==> src/rtl/wrap_ptr_reg.sv <==
// Wrap-tagged pointer register: {wrap, index} counter that counts modulo 2**WIDTH,
// with a synchronous load that takes priority over increment.
module wrap_ptr_reg #(
    parameter int WIDTH = 4
) (
    input  logic             clk,
    input  logic             rst_aL,
    input  logic             load,
    input  logic [WIDTH-1:0] load_val,
    input  logic             inc,
    output logic [WIDTH-1:0] value
);

    logic [WIDTH-1:0] value_reg;
    logic [WIDTH-1:0] value_next;

    // Plain binary increment: the MSB acts as the wrap bit because DEPTH is a power of two.
    always_comb begin
        value_next = value_reg;
        if (load) begin
            value_next = load_val;
        end else if (inc) begin
            value_next = value_reg + WIDTH'(1);
        end
    end

    always_ff @(posedge clk or negedge rst_aL) begin
        if (!rst_aL) begin
            value_reg <= '0;
        end else begin
            value_reg <= value_next;
        end
    end

    assign value = value_reg;

endmodule

==> src/rtl/queue_ptr_ctrl.sv <==
// Head/tail pointer controller for a circular queue with flush and tail rollback.
// Holds no payload; enq_ptr/deq_ptr address the owning queue's storage.
module queue_ptr_ctrl #(
    parameter int DEPTH = 8,
    localparam int PTR_WIDTH = $clog2(DEPTH)
) (
    input  logic               clk,
    input  logic               rst_aL,
    input  logic               enq_valid,
    output logic               enq_ready,
    output logic               deq_valid,
    input  logic               deq_ready,
    input  logic               flush,
    input  logic               rollback_valid,
    input  logic [PTR_WIDTH:0] rollback_ptr,
    output logic [PTR_WIDTH:0] enq_ptr,
    output logic [PTR_WIDTH:0] deq_ptr,
    output logic [PTR_WIDTH:0] occupancy,
    output logic               full,
    output logic               empty
);

    localparam logic [PTR_WIDTH:0] DEPTH_CNT = (PTR_WIDTH + 1)'(DEPTH);

    generate
        if ((DEPTH < 2) || ((DEPTH & (DEPTH - 1)) != 0)) begin : g_bad_depth
            $error("queue_ptr_ctrl: DEPTH must be a power of two and at least 2");
        end
    endgenerate

    logic [PTR_WIDTH:0] head_ptr;
    logic [PTR_WIDTH:0] tail_ptr;
    logic               enq_fire;
    logic               deq_fire;
    logic               tail_load;
    logic [PTR_WIDTH:0] tail_load_val;

    // Status comes from registers only, so ready/valid never see enq_valid/deq_ready.
    assign empty     = (head_ptr == tail_ptr);
    assign full      = (head_ptr[PTR_WIDTH-1:0] == tail_ptr[PTR_WIDTH-1:0]) &&
                       (head_ptr[PTR_WIDTH] != tail_ptr[PTR_WIDTH]);
    assign occupancy = tail_ptr - head_ptr;
    assign enq_ready = !full;
    assign deq_valid = !empty;

    assign enq_fire = enq_valid & enq_ready;
    assign deq_fire = deq_valid & deq_ready;

    // Flush beats rollback; either load suppresses the same-cycle enqueue increment.
    assign tail_load     = flush | rollback_valid;
    assign tail_load_val = flush ? '0 : rollback_ptr;

    wrap_ptr_reg #(.WIDTH(PTR_WIDTH + 1)) u_head (
        .clk      (clk),
        .rst_aL   (rst_aL),
        .load     (flush),
        .load_val ('0),
        .inc      (deq_fire),
        .value    (head_ptr)
    );

    wrap_ptr_reg #(.WIDTH(PTR_WIDTH + 1)) u_tail (
        .clk      (clk),
        .rst_aL   (rst_aL),
        .load     (tail_load),
        .load_val (tail_load_val),
        .inc      (enq_fire),
        .value    (tail_ptr)
    );

    assign enq_ptr = tail_ptr;
    assign deq_ptr = head_ptr;

`ifndef SYNTHESIS
    logic [PTR_WIDTH:0] rb_offset;
    assign rb_offset = rollback_ptr - head_ptr;

    // A rollback target must lie in [head, tail]; a same-cycle dequeue shifts the lower bound.
    a_rollback_legal: assert property (@(posedge clk) disable iff (!rst_aL)
        (rollback_valid && !flush) |-> ((rb_offset <= occupancy) && !(deq_fire && (rb_offset == '0))));

    a_occ_bound: assert property (@(posedge clk) disable iff (!rst_aL)
        occupancy <= DEPTH_CNT);

    a_full_empty_excl: assert property (@(posedge clk) disable iff (!rst_aL)
        !(full && empty));
`endif

endmodule

==> config.mk <==
export PLATFORM = asap7
export DESIGN_NAME = queue_ptr_ctrl
export DESIGN_NICKNAME = d
export VERILOG_FILES = /design/src/rtl/wrap_ptr_reg.sv /design/src/rtl/queue_ptr_ctrl.sv
export SDC_FILE = /design/constraint.sdc
export NUM_CORES = 1
export LEC_CHECK = 0
export ABC_AREA = 1
export BUFFER_PORTS_ARGS = -buffer_cell BUFx2_ASAP7_75t_R
export CAP_MARGIN = 20
export CELL_PAD_IN_SITES_DETAIL_PLACEMENT = 1
export CELL_PAD_IN_SITES_GLOBAL_PLACEMENT = 2
export CORE_MARGIN = 1.5
export CORE_UTILIZATION = 33
export CORNER = BC
export DETAILED_ROUTE_END_ITERATION = 10
export MAX_ROUTING_LAYER = M5
export PLACE_DENSITY_LB_ADDON = 0.08
export SETUP_SLACK_MARGIN = 5.0
export SYNTH_ARGS = -nofsm -noshare
export SYNTH_HDL_FRONTEND = slang
export SYNTH_HIERARCHICAL = 1
export SYNTH_MINIMUM_KEEP_SIZE = 0
export SYNTH_SLANG_ARGS = --single-unit
export TNS_END_PERCENT = 30
==> constraint.sdc <==
# times in ps, capacitances in fF
create_clock -name clk -period 250 [get_ports clk]
set_input_delay 12.5 -clock clk [delete_from_list [all_inputs] [get_ports clk]]
set_output_delay 12.5 -clock clk [all_outputs]
set_load 5 [all_outputs]
[Word-level counts from Yosys, hierarchy flattened]
Cells that the tools add are included.
Storage, ports and cells
  register bits after elaboration: 8
  bits of input ports: 10
  output and inout port bits: 16
  word-level logic and storage cells: 21
Cells by class
  add/subtract/negate cells: 3
  equal/unequal tests: 3
  multiplexer cells: 5
  bitwise gates (word level): 3
  reductions and logical operators: 5
Operator list (count)
  2-to-1 mux 4 bit: 5
  adder 4 x 1 -> 4 bit, second input constant: 2
  equality test 4 bit: 1
  nonzero test 2 bit: 2
  subtractor 4 bit: 1
  equality test 3 bit: 1
  bitwise AND 1 bit: 2
  zero test 1 bit: 2
  logical AND 1 bit: 1
  inequality test 1 bit: 1
  bitwise OR 1 bit: 1

[Logic depth before layout (Yosys ltp)]
Gate-level depths: netlist of the first run.
  depth in word-level cells: 6
  mapped depth: 8
  depth with buffers taken out: 8

[Hierarchy]
The synthesis of the first run kept the hierarchy.
Modules (own cells, without submodules)
  wrap_ptr_reg: times used 2, cells an instance 29, area each 4.184 um^2, sequential area each 1.516 um^2
  queue_ptr_ctrl: times used 1, cells an instance 38, area each 3.835 um^2, sequential area each 0.000 um^2

[Worst setup path after synthesis of the first run]
OpenSTA, ideal clock, no wires.
  path type: flip-flop to flip-flop
  start point: register u_head.value_reg[1] (netlist: u_head/value[1])
  end point: register u_head.value_reg[2] (netlist: u_head/value[2])
  setup time: 15.1 ps
  arrival: 188.8 ps
  data required time: 234.9 ps
  setup slack: 46.1 ps
  cell stages (with the launch flop): 9
  buffers on the path: 0
  clock period less this slack: 203.9 ps
  cell sequence: DFFASRHQNx1 INVx2 XNOR2x1 AND3x4 AOI21x1 INVx1 NOR2x2 INVx1 OAI21x1
On the way
  cells in the longest elaborated chain, start to end: 4
  elaborated cells on any way between the ends: 7
  those cells by class: add/sub (1); eq/ne (1); mux (2); bitwise (1); reduce/logical (2)
Ends and longest elaborated chain
  start, declared: RTL line wrap_ptr_reg.sv:14  | logic [WIDTH-1:0] value_reg;
  start signal, assigned: RTL line wrap_ptr_reg.sv:31  | value_reg <= value_next;
  equality test 4 bit: RTL line queue_ptr_ctrl.sv:39  | assign empty = (head_ptr == tail_ptr);
  zero test 1 bit: RTL line queue_ptr_ctrl.sv:44  | assign deq_valid = !empty;
  bitwise AND 1 bit: RTL line queue_ptr_ctrl.sv:47  | assign deq_fire = deq_valid & deq_ready;
  net deq_fire: RTL line queue_ptr_ctrl.sv:34  | logic deq_fire;
  nonzero test 2 bit (no source line)
The timed path passes the listed nets, and every way through them passes these cells. The select of a mux whose other input is x is not followed.
A chain may end at the register's enable or synchronous reset.

[Worst setup path after layout of the first run]
  start point: register u_head.value_reg[0] (netlist: u_head/value[0])
  end point: register u_tail.value_reg[2] (netlist: u_tail/value[2])
On the way
  cells in the longest elaborated chain, start to end: 5
Ends and longest elaborated chain
  equality test 3 bit: RTL line queue_ptr_ctrl.sv:40  | assign full = (head_ptr[PTR_WIDTH-1:0] == tail_ptr[PTR_WIDTH-1:0]) &&
  logical AND 1 bit: RTL line queue_ptr_ctrl.sv:40
  zero test 1 bit: RTL line queue_ptr_ctrl.sv:43  | assign enq_ready = !full;
  bitwise AND 1 bit: RTL line queue_ptr_ctrl.sv:46  | assign enq_fire = enq_valid & enq_ready;
  net enq_fire: RTL line queue_ptr_ctrl.sv:33  | logic enq_fire;
  nonzero test 2 bit (no source line)
  end signal, assigned: RTL line wrap_ptr_reg.sv:31
  end, declared: RTL line wrap_ptr_reg.sv:14
The timed path passes the listed nets, and every way through them passes these cells.

==> results of run 1 <==
[per-stage QoR]
step	setup slack, ps	util
final	42.6	0.439
after floorplan	46.1	-
after global placement	42.8	0.429
after detailed placement	42.9	0.429
after CTS	41.3	0.439
after global routing	35.1	0.439
[what timing repair did]
action	CTS	global route
setup buffers	0	0
endpoints found under the hold margin	8	0
hold buffers	2	0
endpoints found under the setup margin	0	0
[synth_stat cells]
master	number	area, µm²
NAND2x1	2	0.175
AO21x1	2	0.175
NOR2x2	6	0.875
OR2x2	1	0.0875
BUFx6f	2	0.292
TIELOx1	1	0.0437
XOR2x2	3	0.481
AO21x2	2	0.204
INVx2	7	0.408
DFFASRHQNx1	8	3.03
AND3x4	1	0.204
AOI21x1	5	0.583
NOR3x1	2	0.321
NAND2x2	3	0.437
INVx1	13	0.569
OAI21x1	8	0.933
FAx1	1	0.204
TIEHIx1	2	0.0875
AOI22x1	6	0.875
NOR2x1	3	0.262
INVx4	2	0.175
XNOR2x2	2	0.321
XNOR2x1	3	0.525
AND3x1	2	0.175
INVx3	2	0.146
AND2x2	7	0.612
[how the worst min path moves through the flow]
stage	depth (start not counted)	from	slack [ps]	to
after floorplan	0	rst_aL	-4	u_head/value[0]
after global placement	1	rst_aL	18	u_head/value[2]
after detailed placement	1	rst_aL	17	u_head/value[0]
after CTS	3	rst_aL	5	u_head/value[1]
after global routing	3	rst_aL	5	u_head/value[1]
final	3	rst_aL	5	u_head/value[3]
[cell families (layout without fill, tap and decap cells)]
family                     Yosys count  in the layout  share of synthesized area
and+or+nand+nor                     27             27                      0.258
buffers and inverters               26             54                      0.130
AOI/OAI and AO/OA                   23             23                      0.227
xor gates and xnor gates             8              8                      0.109
DFF                                  8              8                      0.249
other                                3             12                     0.0108
adders and majority gates            1              1                     0.0167
[critical path, stage by stage, from the launching register on]
cell	delay [ps]
DFFASRHQNx1	57
INVx3	18
XNOR2x1	21
AND3x4	24
AOI21x1	21
INVx1	15
NOR2x2	11
INVx1	12
OAI21x1	11
[layout make-up]
cell class | count | area (µm²) | area share
Sequential cell | 8 | 3.03 | 0.192
Multi-Input combinational cell | 59 | 7.45 | 0.472
Timing Repair Buffer | 27 | 1.97 | 0.125
Clock buffer | 3 | 0.219 | 0.0139
Tie cell | 12 | 0.525 | 0.0333
Inverter | 24 | 1.30 | 0.0823
Tap cell | 44 | 1.28 | 0.0813
[where the power goes]
part	switching, W	internal, W
combinational	0.0000958	0.0000599
sequential	0.00000891	0.0000445
clock	0.0000168	0.0000161
total	0.000122	0.000121
[per-layer routing]
layer  routed length [µm]  up-vias  GRT usage
M7                      0        -          -
M6                      0        0          -
M5                     12        0     0.0230
M4                     16       15     0.0118
M3                    115       34     0.0794
M2                     99      439     0.0825
M1                      -      349          -
==> flow_summary.toml, run 1 <==
[cells_and_area]
layout_commonest_cell = "BUFx2"
areaGrowthSynthToFinish_pct = 29.3
fin_cells = 177
design_area_um2 = 15.8
fillers = 261
nets = 146
final_cell_mix = "BUFx2, INVx1, OAI21x1, DFFASRHQNx1, TIEHIx1"
antenna_cells = 0
drive_gt1_frac = 0.496

[synth]
ys_ff_latch = 8
ys_warn_count = 34
netlist_instances = 96
syn_area_um2 = 12.2
yosysUniqueCellTypes = 26
avgSynthCellArea_um2 = 0.127
seq_area_frac_synth = 0.249

[detailed_routing]
ant_nets = 0
drt-initial-drc-count = 5
remaining_drc_errors = 0
vias_per_cell = 4.73
wl_per_cell_um = 1.37
dr_total_vias = 837
routed_wl_um = 243
first_pass_iters = 2

[placement]
place_area_um2 = 15.4
place_congestion = 0.531
port_buffers = 25
place_inst = 172
dp.final_hpwl_um = 217

[setup_path]
path_max_fanout = 6
r2r-start = "u_head/value[0]"
crit_arrival_ps = 221
criticalPathCategory = "reg2reg"
worstRegToRegCells = 8
reg2reg_to = "u_tail/value[2]"
reg2reg_slack_ps = 43
crit_end = "u_tail/value[2]"
crit_path_start = "u_head/value[0]"
worstPathRequired_ps = 264
worst_setup_path_end_kind = "flop"
cp-start-kind = "flop"

[pwr]
peakVddDrop_uv = 2590
powerDensity_nw_per_um2 = 15300
p_leak_nw = 8.19
power_w = 0.000242

[floorplan]
die_h_um = 9.08
fp.coreArea_um2 = 35.9
rows = 22
ioPinCount = 26
initial_utilization = 0.340
die_w_um = 9.08
fp.dieArea_um2 = 82.5

[sta]
hold_viol = 0
fmax_ghz = 4.82
fin_hold_ws_ps = 4.84
finClkSkew_ps = 1.23
setup_viol = 0
post-route-period-util = 0.830
slew_viol_final = 0
fin_crit_ps = 207
final.setup.tns_ps = 0
rsz0062_at_grt = "false"
tightest_slew_ps = 44.2
relSlewSlack = 0.862

[run]
maxCapViolCount = 0

[global_route]
grt_pass1_vias = 903
grt_start_max_net_pins = 10
grt_first_pass_wirelength_um = 409
grt_overflow_total = 0
grt.total_usage = 0.0524

[worst_hold_path]
hp-class = "in2async"

[clock_network]
cts_sinks = 8
cts_buffers = 3
clk_pin_slew_ps = 12
clock_latency_ps = 28
cts-resized-gates = 0
h-tree-depth = 1
clk_path_buf_depth = 2
cts_root_buf = "BUFx2"
cts_tree = "done"

[outcome]
status = "complete, no violations"
Note: power is estimated with default switching activity, not from simulation.
==> inputs of run 2 (changes only) <==
--- a/config.mk
+++ b/config.mk
@@ -5,13 +5,13 @@
 export SDC_FILE = /design/constraint.sdc
 export NUM_CORES = 1
 export LEC_CHECK = 0
-export ABC_AREA = 1
+export ABC_AREA = 0
 export BUFFER_PORTS_ARGS = -buffer_cell BUFx2_ASAP7_75t_R
 export CAP_MARGIN = 20
 export CELL_PAD_IN_SITES_DETAIL_PLACEMENT = 1
 export CELL_PAD_IN_SITES_GLOBAL_PLACEMENT = 2
 export CORE_MARGIN = 1.5
-export CORE_UTILIZATION = 33
+export CORE_UTILIZATION = 30
 export CORNER = BC
 export DETAILED_ROUTE_END_ITERATION = 10
 export MAX_ROUTING_LAYER = M5
==> constraint.sdc (replaced) <==
# times in ps, capacitances in fF
create_clock -name clk -period 170 [get_ports clk]
set_input_delay 8.5 -clock clk [delete_from_list [all_inputs] [get_ports clk]]
set_output_delay 8.5 -clock clk [all_outputs]
set_load 5 [all_outputs]
==> run 2 against run 1 <==
  * Setup slack worse by 70 ps
  * Via count up 11%
  * Synthesized cell count down 9.4%
  * Sequential power up 38%
  * Critical path type unchanged
  * Global-route usage up 0.34 points
  * Area after synthesis down 1.7%
  * Final area up 19%
  * The run now ends with negative hold slack, negative setup slack unresolved
==> flow_summary.toml, run 2 <==
[setup_path]
criticalPathCategory = "reg2reg"
reg2reg_slack_ps = -28
crit_arrival_ps = 212
r2r-start = "u_head/value[0]"
worstRegToRegCells = 9
worst_setup_path_end_kind = "flop"
reg2reg_to = "u_tail/value[3]"
path_max_fanout = 4
worstPathRequired_ps = 184
cp-start-kind = "flop"

[sta]
finClkSkew_ps = 1.22
fmax_ghz = 5.06
slew_viol_final = 0
fin_crit_ps = 198
hold_viol = 1
setup_viol = 15
post-route-period-util = 1.16
tightest_slew_ps = 30.5
setup_ws_ps = -27.8
rsz0062_at_grt = "true"
relSlewSlack = 0.905
fin_hold_ws_ps = -0.150

[floorplan]
ioPinCount = 26
fp.dieArea_um2 = 86.9
die_w_um = 9.32
die_h_um = 9.32
initial_utilization = 0.322
rows = 22
fp.coreArea_um2 = 37.2

[global_route]
grt_first_pass_wirelength_um = 474
grt.total_usage = 0.0558
grt_pass1_vias = 1021
grt_start_max_net_pins = 9
grt_overflow_total = 0

[synth]
seq_area_frac_synth = 0.253
async_flop_share = 1.00
avgSynthCellArea_um2 = 0.138
yosysUniqueCellTypes = 25
synthTopCellsByArea = "DFFASRHQNx1, AO31x2, AND2x2"
synth.most_common_cell = "INVx1"
post-synth-top-area-cell = "DFFASRHQNx1"
ys_ff_latch = 8
synth-main-ff-cell = "DFFASRHQNx1"
netlist_instances = 87
synth_top_cell_area_share = 0.253
yosys-top-cells-count = "INVx1, AND2x2, DFFASRHQNx1, INVx2, AO31x2"
ys_warn_count = 34
syn_area_um2 = 12.0

[clock_network]
cts_sinks = 8
h-tree-depth = 1
cts_buffers = 3
clk_pin_slew_ps = 12
clk_path_buf_depth = 2
cts_root_buf = "BUFx2"
clock_latency_ps = 28
cts_tree = "done"

[detailed_routing]
drt-initial-drc-count = 2
vias_per_cell = 4.83
first_pass_iters = 4
ant_nets = 0
remaining_drc_errors = 0
routed_wl_um = 294
wl_per_cell_um = 1.52
dr_total_vias = 933

[outcome]
status = "complete, but fails checks"
violations = "negative hold slack, negative setup slack"

[cells_and_area]
final_cell_mix = "BUFx2, BUFx3, AND2x2, INVx2"
seqCellArea_um2 = 3.03
multi_input_area_um2 = 7.68
drive_gt1_frac = 0.725
nets = 162
antenna_cells = 0
fillers = 273
areaGrowthSynthToFinish_pct = 56.0

[pwr]
peakVddDrop_uv = 4440
power_w = 0.000414
powerDensity_nw_per_um2 = 22100
p_leak_nw = 11.4

[placement]
dp.final_hpwl_um = 254
place_ws_ps = -21.1
port_buffers = 25
place_congestion = 0.564

[run]
maxCapViolCount = 0

[worst_hold_path]
hp-class = "in2async"
==> run 2: cell count changes in the layout (fill, tap and decap cells not counted), sizes merged, moves of 3 or more <==
cell   change
BUF       +23
AND2       +8
OAI21      -8
NOR2       -7
AO31       +6
AOI22      -6
AOI21      -5
NAND2      -3
==> run 2: timing repair <==
item,CTS,global route
gates resized for setup,21,10
endpoints found under the hold margin,8,0
pin swaps,4,0
setup buffers,5,0
endpoints found under the setup margin,15,16
hold buffers,2,0
==> run 2: stage by stage <==
step | utilization | TNS (ps) | instances | cell area, µm² | hold WS (ps)
floorplan | - | -276 | 96 | 12.5 | -8.40
global placement | 0.462 | -105 | 183 | 17.2 | 13.3
detailed placement | 0.462 | -133 | 183 | 17.2 | 13.4
CTS | 0.496 | -325 | 193 | 18.5 | 0.543
global route | 0.503 | -406 | 193 | 18.7 | 1.44
finish | 0.503 | -329 | 193 | 18.7 | -0.150
==> run 2: how the worst max path moves through the flow <==
stage | from | endpoint | slack [ps] | depth (start not counted)
floorplan | u_tail/value[0] | u_tail/value[3] | -39 | 8
global placement | u_tail/value[2] | u_tail/value[3] | -18 | 8
detailed placement | u_tail/value[2] | u_tail/value[3] | -21 | 8
CTS | u_head/value[0] | u_tail/value[3] | -27 | 9
global route | u_head/value[0] | u_tail/value[3] | -33 | 9
finish | u_head/value[0] | u_tail/value[3] | -28 | 9
==> run 2: cell type report <==
| type | count | area share |
|---|---|---|
| Inverter | 23 | 0.0740 |
| Tap cell | 44 | 0.0685 |
| Clock buffer | 3 | 0.0117 |
| Multi-Input combinational cell | 53 | 0.410 |
| Timing Repair Buffer | 50 | 0.245 |
| Sequential cell | 8 | 0.162 |
| Tie cell | 12 | 0.0280 |
==> run 2: report_power, final <==
| group | leakage, nW | switching, W | internal [W] |
|---|---|---|---|
| clock network | 0.130 | 0.0000256 | 0.0000237 |
| logic | 10.3 | 0.000141 | 0.000149 |
| registers | 0.920 | 0.00000829 | 0.0000655 |
==> run 2: cells by family (layout without fill, tap and decap cells) <==
| group | after synthesis | in the layout | synth area share |
|---|---|---|---|
| flops | 8 | 8 | 0.253 |
| simple gates | 29 | 29 | 0.287 |
| xor+xnor | 8 | 8 | 0.112 |
| compound gates | 15 | 15 | 0.225 |
| buf+inv | 23 | 76 | 0.0960 |
| fa+ha+maj | 1 | 1 | 0.0170 |
| other cells | 3 | 12 | 0.0109 |
==> run 2: metal layers <==
metal / up-vias / global-route usage / wire [µm]
M7: - / - / 0
M6: 0 / - / 0
M5: 0 / 0.0178 / 14
M4: 16 / 0.0186 / 21
M3: 48 / 0.0802 / 132
M2: 492 / 0.0932 / 126
M1: 377 / - / -
==> run 2: critical path: stages (launching register included) <==
cell         delay (ps)
DFFASRHQNx1          48
INVx3                 9
BUFx6f               13
XNOR2x1              16
AND3x4               21
NAND2x2              11
AND2x4               17
INVx2                 6
OR4x1                29
AOI221x1             13
==> inputs of run 3 (changes only) <==
--- a/config.mk
+++ b/config.mk
@@ -11,7 +11,7 @@
 export CELL_PAD_IN_SITES_DETAIL_PLACEMENT = 1
 export CELL_PAD_IN_SITES_GLOBAL_PLACEMENT = 2
 export CORE_MARGIN = 1.5
-export CORE_UTILIZATION = 30
+export CORE_UTILIZATION = 33
 export CORNER = BC
 export DETAILED_ROUTE_END_ITERATION = 10
 export MAX_ROUTING_LAYER = M5
==> constraint.sdc (replaced) <==
# times in ps, capacitances in fF
create_clock -name clk -period 221 [get_ports clk]
set_input_delay 11.05 -clock clk [delete_from_list [all_inputs] [get_ports clk]]
set_output_delay 11.05 -clock clk [all_outputs]
set_load 5 [all_outputs]
==> run 3 against run 2 <==
  * The flow now finishes without violations
  * Sequential cell count is the same
  * Register-to-register slack gained 43 ps
  * Combinational power shrank 40%
  * Critical endpoint is now occupancy[2]
==> flow_summary.toml, run 3 (same netlist as run 2, synthesis figures left out) <==
[outcome]
status = "complete, no violations"

[cells_and_area]
areaGrowthSynthToFinish_pct = 36.7
drive_gt1_frac = 0.659
design_area_um2 = 16.4
antenna_cells = 0
nets = 145
final_cell_mix = "BUFx2, AND2x2, INVx2, INVx1"
utilization = 0.483
layout_commonest_cell = "BUFx2"
fillers = 247

[setup_path]
crit_arrival_ps = 197
path_max_fanout = 5
worstPathRequired_ps = 210
slowest_delay_ps = 45
cp-start-kind = "flop"
path_cells = "INVx2 -> BUFx3 -> INVx1 -> OR2x2 -> FAx1 -> XNOR2x2 -> BUFx2"
criticalPathCategory = "reg2out"
slowest_stage = "DFFASRHQNx1"
worst_setup_path_end_kind = "output pin"

[global_route]
grt.total_usage = 0.0511
grt_use_m4 = 0.0114
grt_start_max_net_pins = 9
m2_usage = 0.0897
grt_pass1_vias = 820
grtUsagem3 = 0.0706
grt_first_pass_wirelength_um = 392
grt.busiest_layer = "M2"
grt_overflow_total = 0

[floorplan]
fp.coreArea_um2 = 34.0
initial_utilization = 0.353
rows = 21
die_w_um = 9.03
ioPinCount = 26
die_h_um = 9.03
fp.dieArea_um2 = 81.5

[pwr]
power_w = 0.000267
p_leak_nw = 9.08
powerDensity_nw_per_um2 = 16300
peakVddDrop_uv = 2820

[sta]
tightest_slew_ps = 38.4
fin_crit_ps = 208
final.setup.tns_ps = 0
setup_ws_ps = 13.1
relSlewSlack = 0.880
setup_viol = 0
rsz0062_at_grt = "false"
slew_viol_final = 0
post-route-period-util = 0.941
finClkSkew_ps = 1.55
fmax_ghz = 4.81
hold_viol = 0

[detailed_routing]
wl_m2_um = 112
drt-initial-drc-count = 7
dr_total_vias = 787
routed_wl_um = 238
remaining_drc_errors = 0
first_pass_iters = 2
ant_nets = 0
route.m4.wl_um = 14
m3WireLength_um = 100
wl_per_cell_um = 1.37
vias_per_cell = 4.52

[placement]
dp.final_hpwl_um = 219
place_ws_ps = 16.7
place_congestion = 0.507
place_area_um2 = 15.9
port_buffers = 25

[clock_network]
cts_sinks = 8
cts-resized-gates = 0
clk_pin_slew_ps = 11
h-tree-depth = 1
clk_path_buf_depth = 2
cts_tree = "done"
cts_buffers = 3
clock_latency_ps = 27
cts_root_buf = "BUFx2"

[worst_hold_path]
hp-class = "in2reg"

[run]
maxCapViolCount = 0
[run 3: cell types whose count changed in the layout (fill, tap and decap cells not counted), sizes merged]
cell	change
BUF	-17
[run 3: power breakdown]
group,switching [W],leakage (nW),internal [W],total [W]
sequential,0.00000735,0.920,0.0000504,0.0000578
combinational,0.0000951,8.03,0.0000779,0.000173
clock,0.0000181,0.130,0.0000182,0.0000363
[run 3: final timing paths]
path / from / end / slack (ps) / cells past startpoint
max in group asynchronous: rst_aL / u_head/value[1] / 205 / 3
worst min register to register: u_head/value[3] / u_head/value[3] / 58 / 2
worst min-delay path: flush / u_head/value[3] / 3 / 2
min in group asynchronous: rst_aL / u_tail/value[1] / 3 / 3
worst max register to register: u_tail/value[2] / u_tail/value[3] / 16 / 8
worst max-delay path: u_head/value[0] / occupancy[2] / 13 / 7
[run 3: worst max-delay path: cells and delay by family (launching register included)]
family	cells	cell delay, ps
flops	1	45
simple gates	1	19
fa+ha+maj	1	17
buf+inv	4	58
xor+xnor	1	28
[run 3: metrics by stage]
step,std cells,hold WS [ps]
floorplan,96,-5.85
global placement,167,16.2
detailed placement,167,15.9
CTS,173,2.78
global route,174,4.17
finish,174,2.69
[run 3: what timing repair did]
action                                  in CTS  in global routing
setup buffers                                1                  1
endpoints found under the hold margin        8                  0
hold buffers                                 2                  0
endpoints found under the setup margin       1                  1
[run 3: layer usage]
layer / vias up / share of wire
M7: - / 0
M6: 0 / 0
M5: 0 / 0.046
M4: 7 / 0.059
M3: 30 / 0.42
M2: 403 / 0.47
M1: 347 / -
[run 3: cell type report]
type | count | area, µm² | area share
Inverter | 23 | 1.22 | 0.0747
Clock buffer | 3 | 0.219 | 0.0133
Timing Repair Buffer | 33 | 2.49 | 0.152
Tap cell | 42 | 1.22 | 0.0747
Sequential cell | 8 | 3.03 | 0.185
Tie cell | 12 | 0.525 | 0.0320
Multi-Input combinational cell | 53 | 7.68 | 0.468
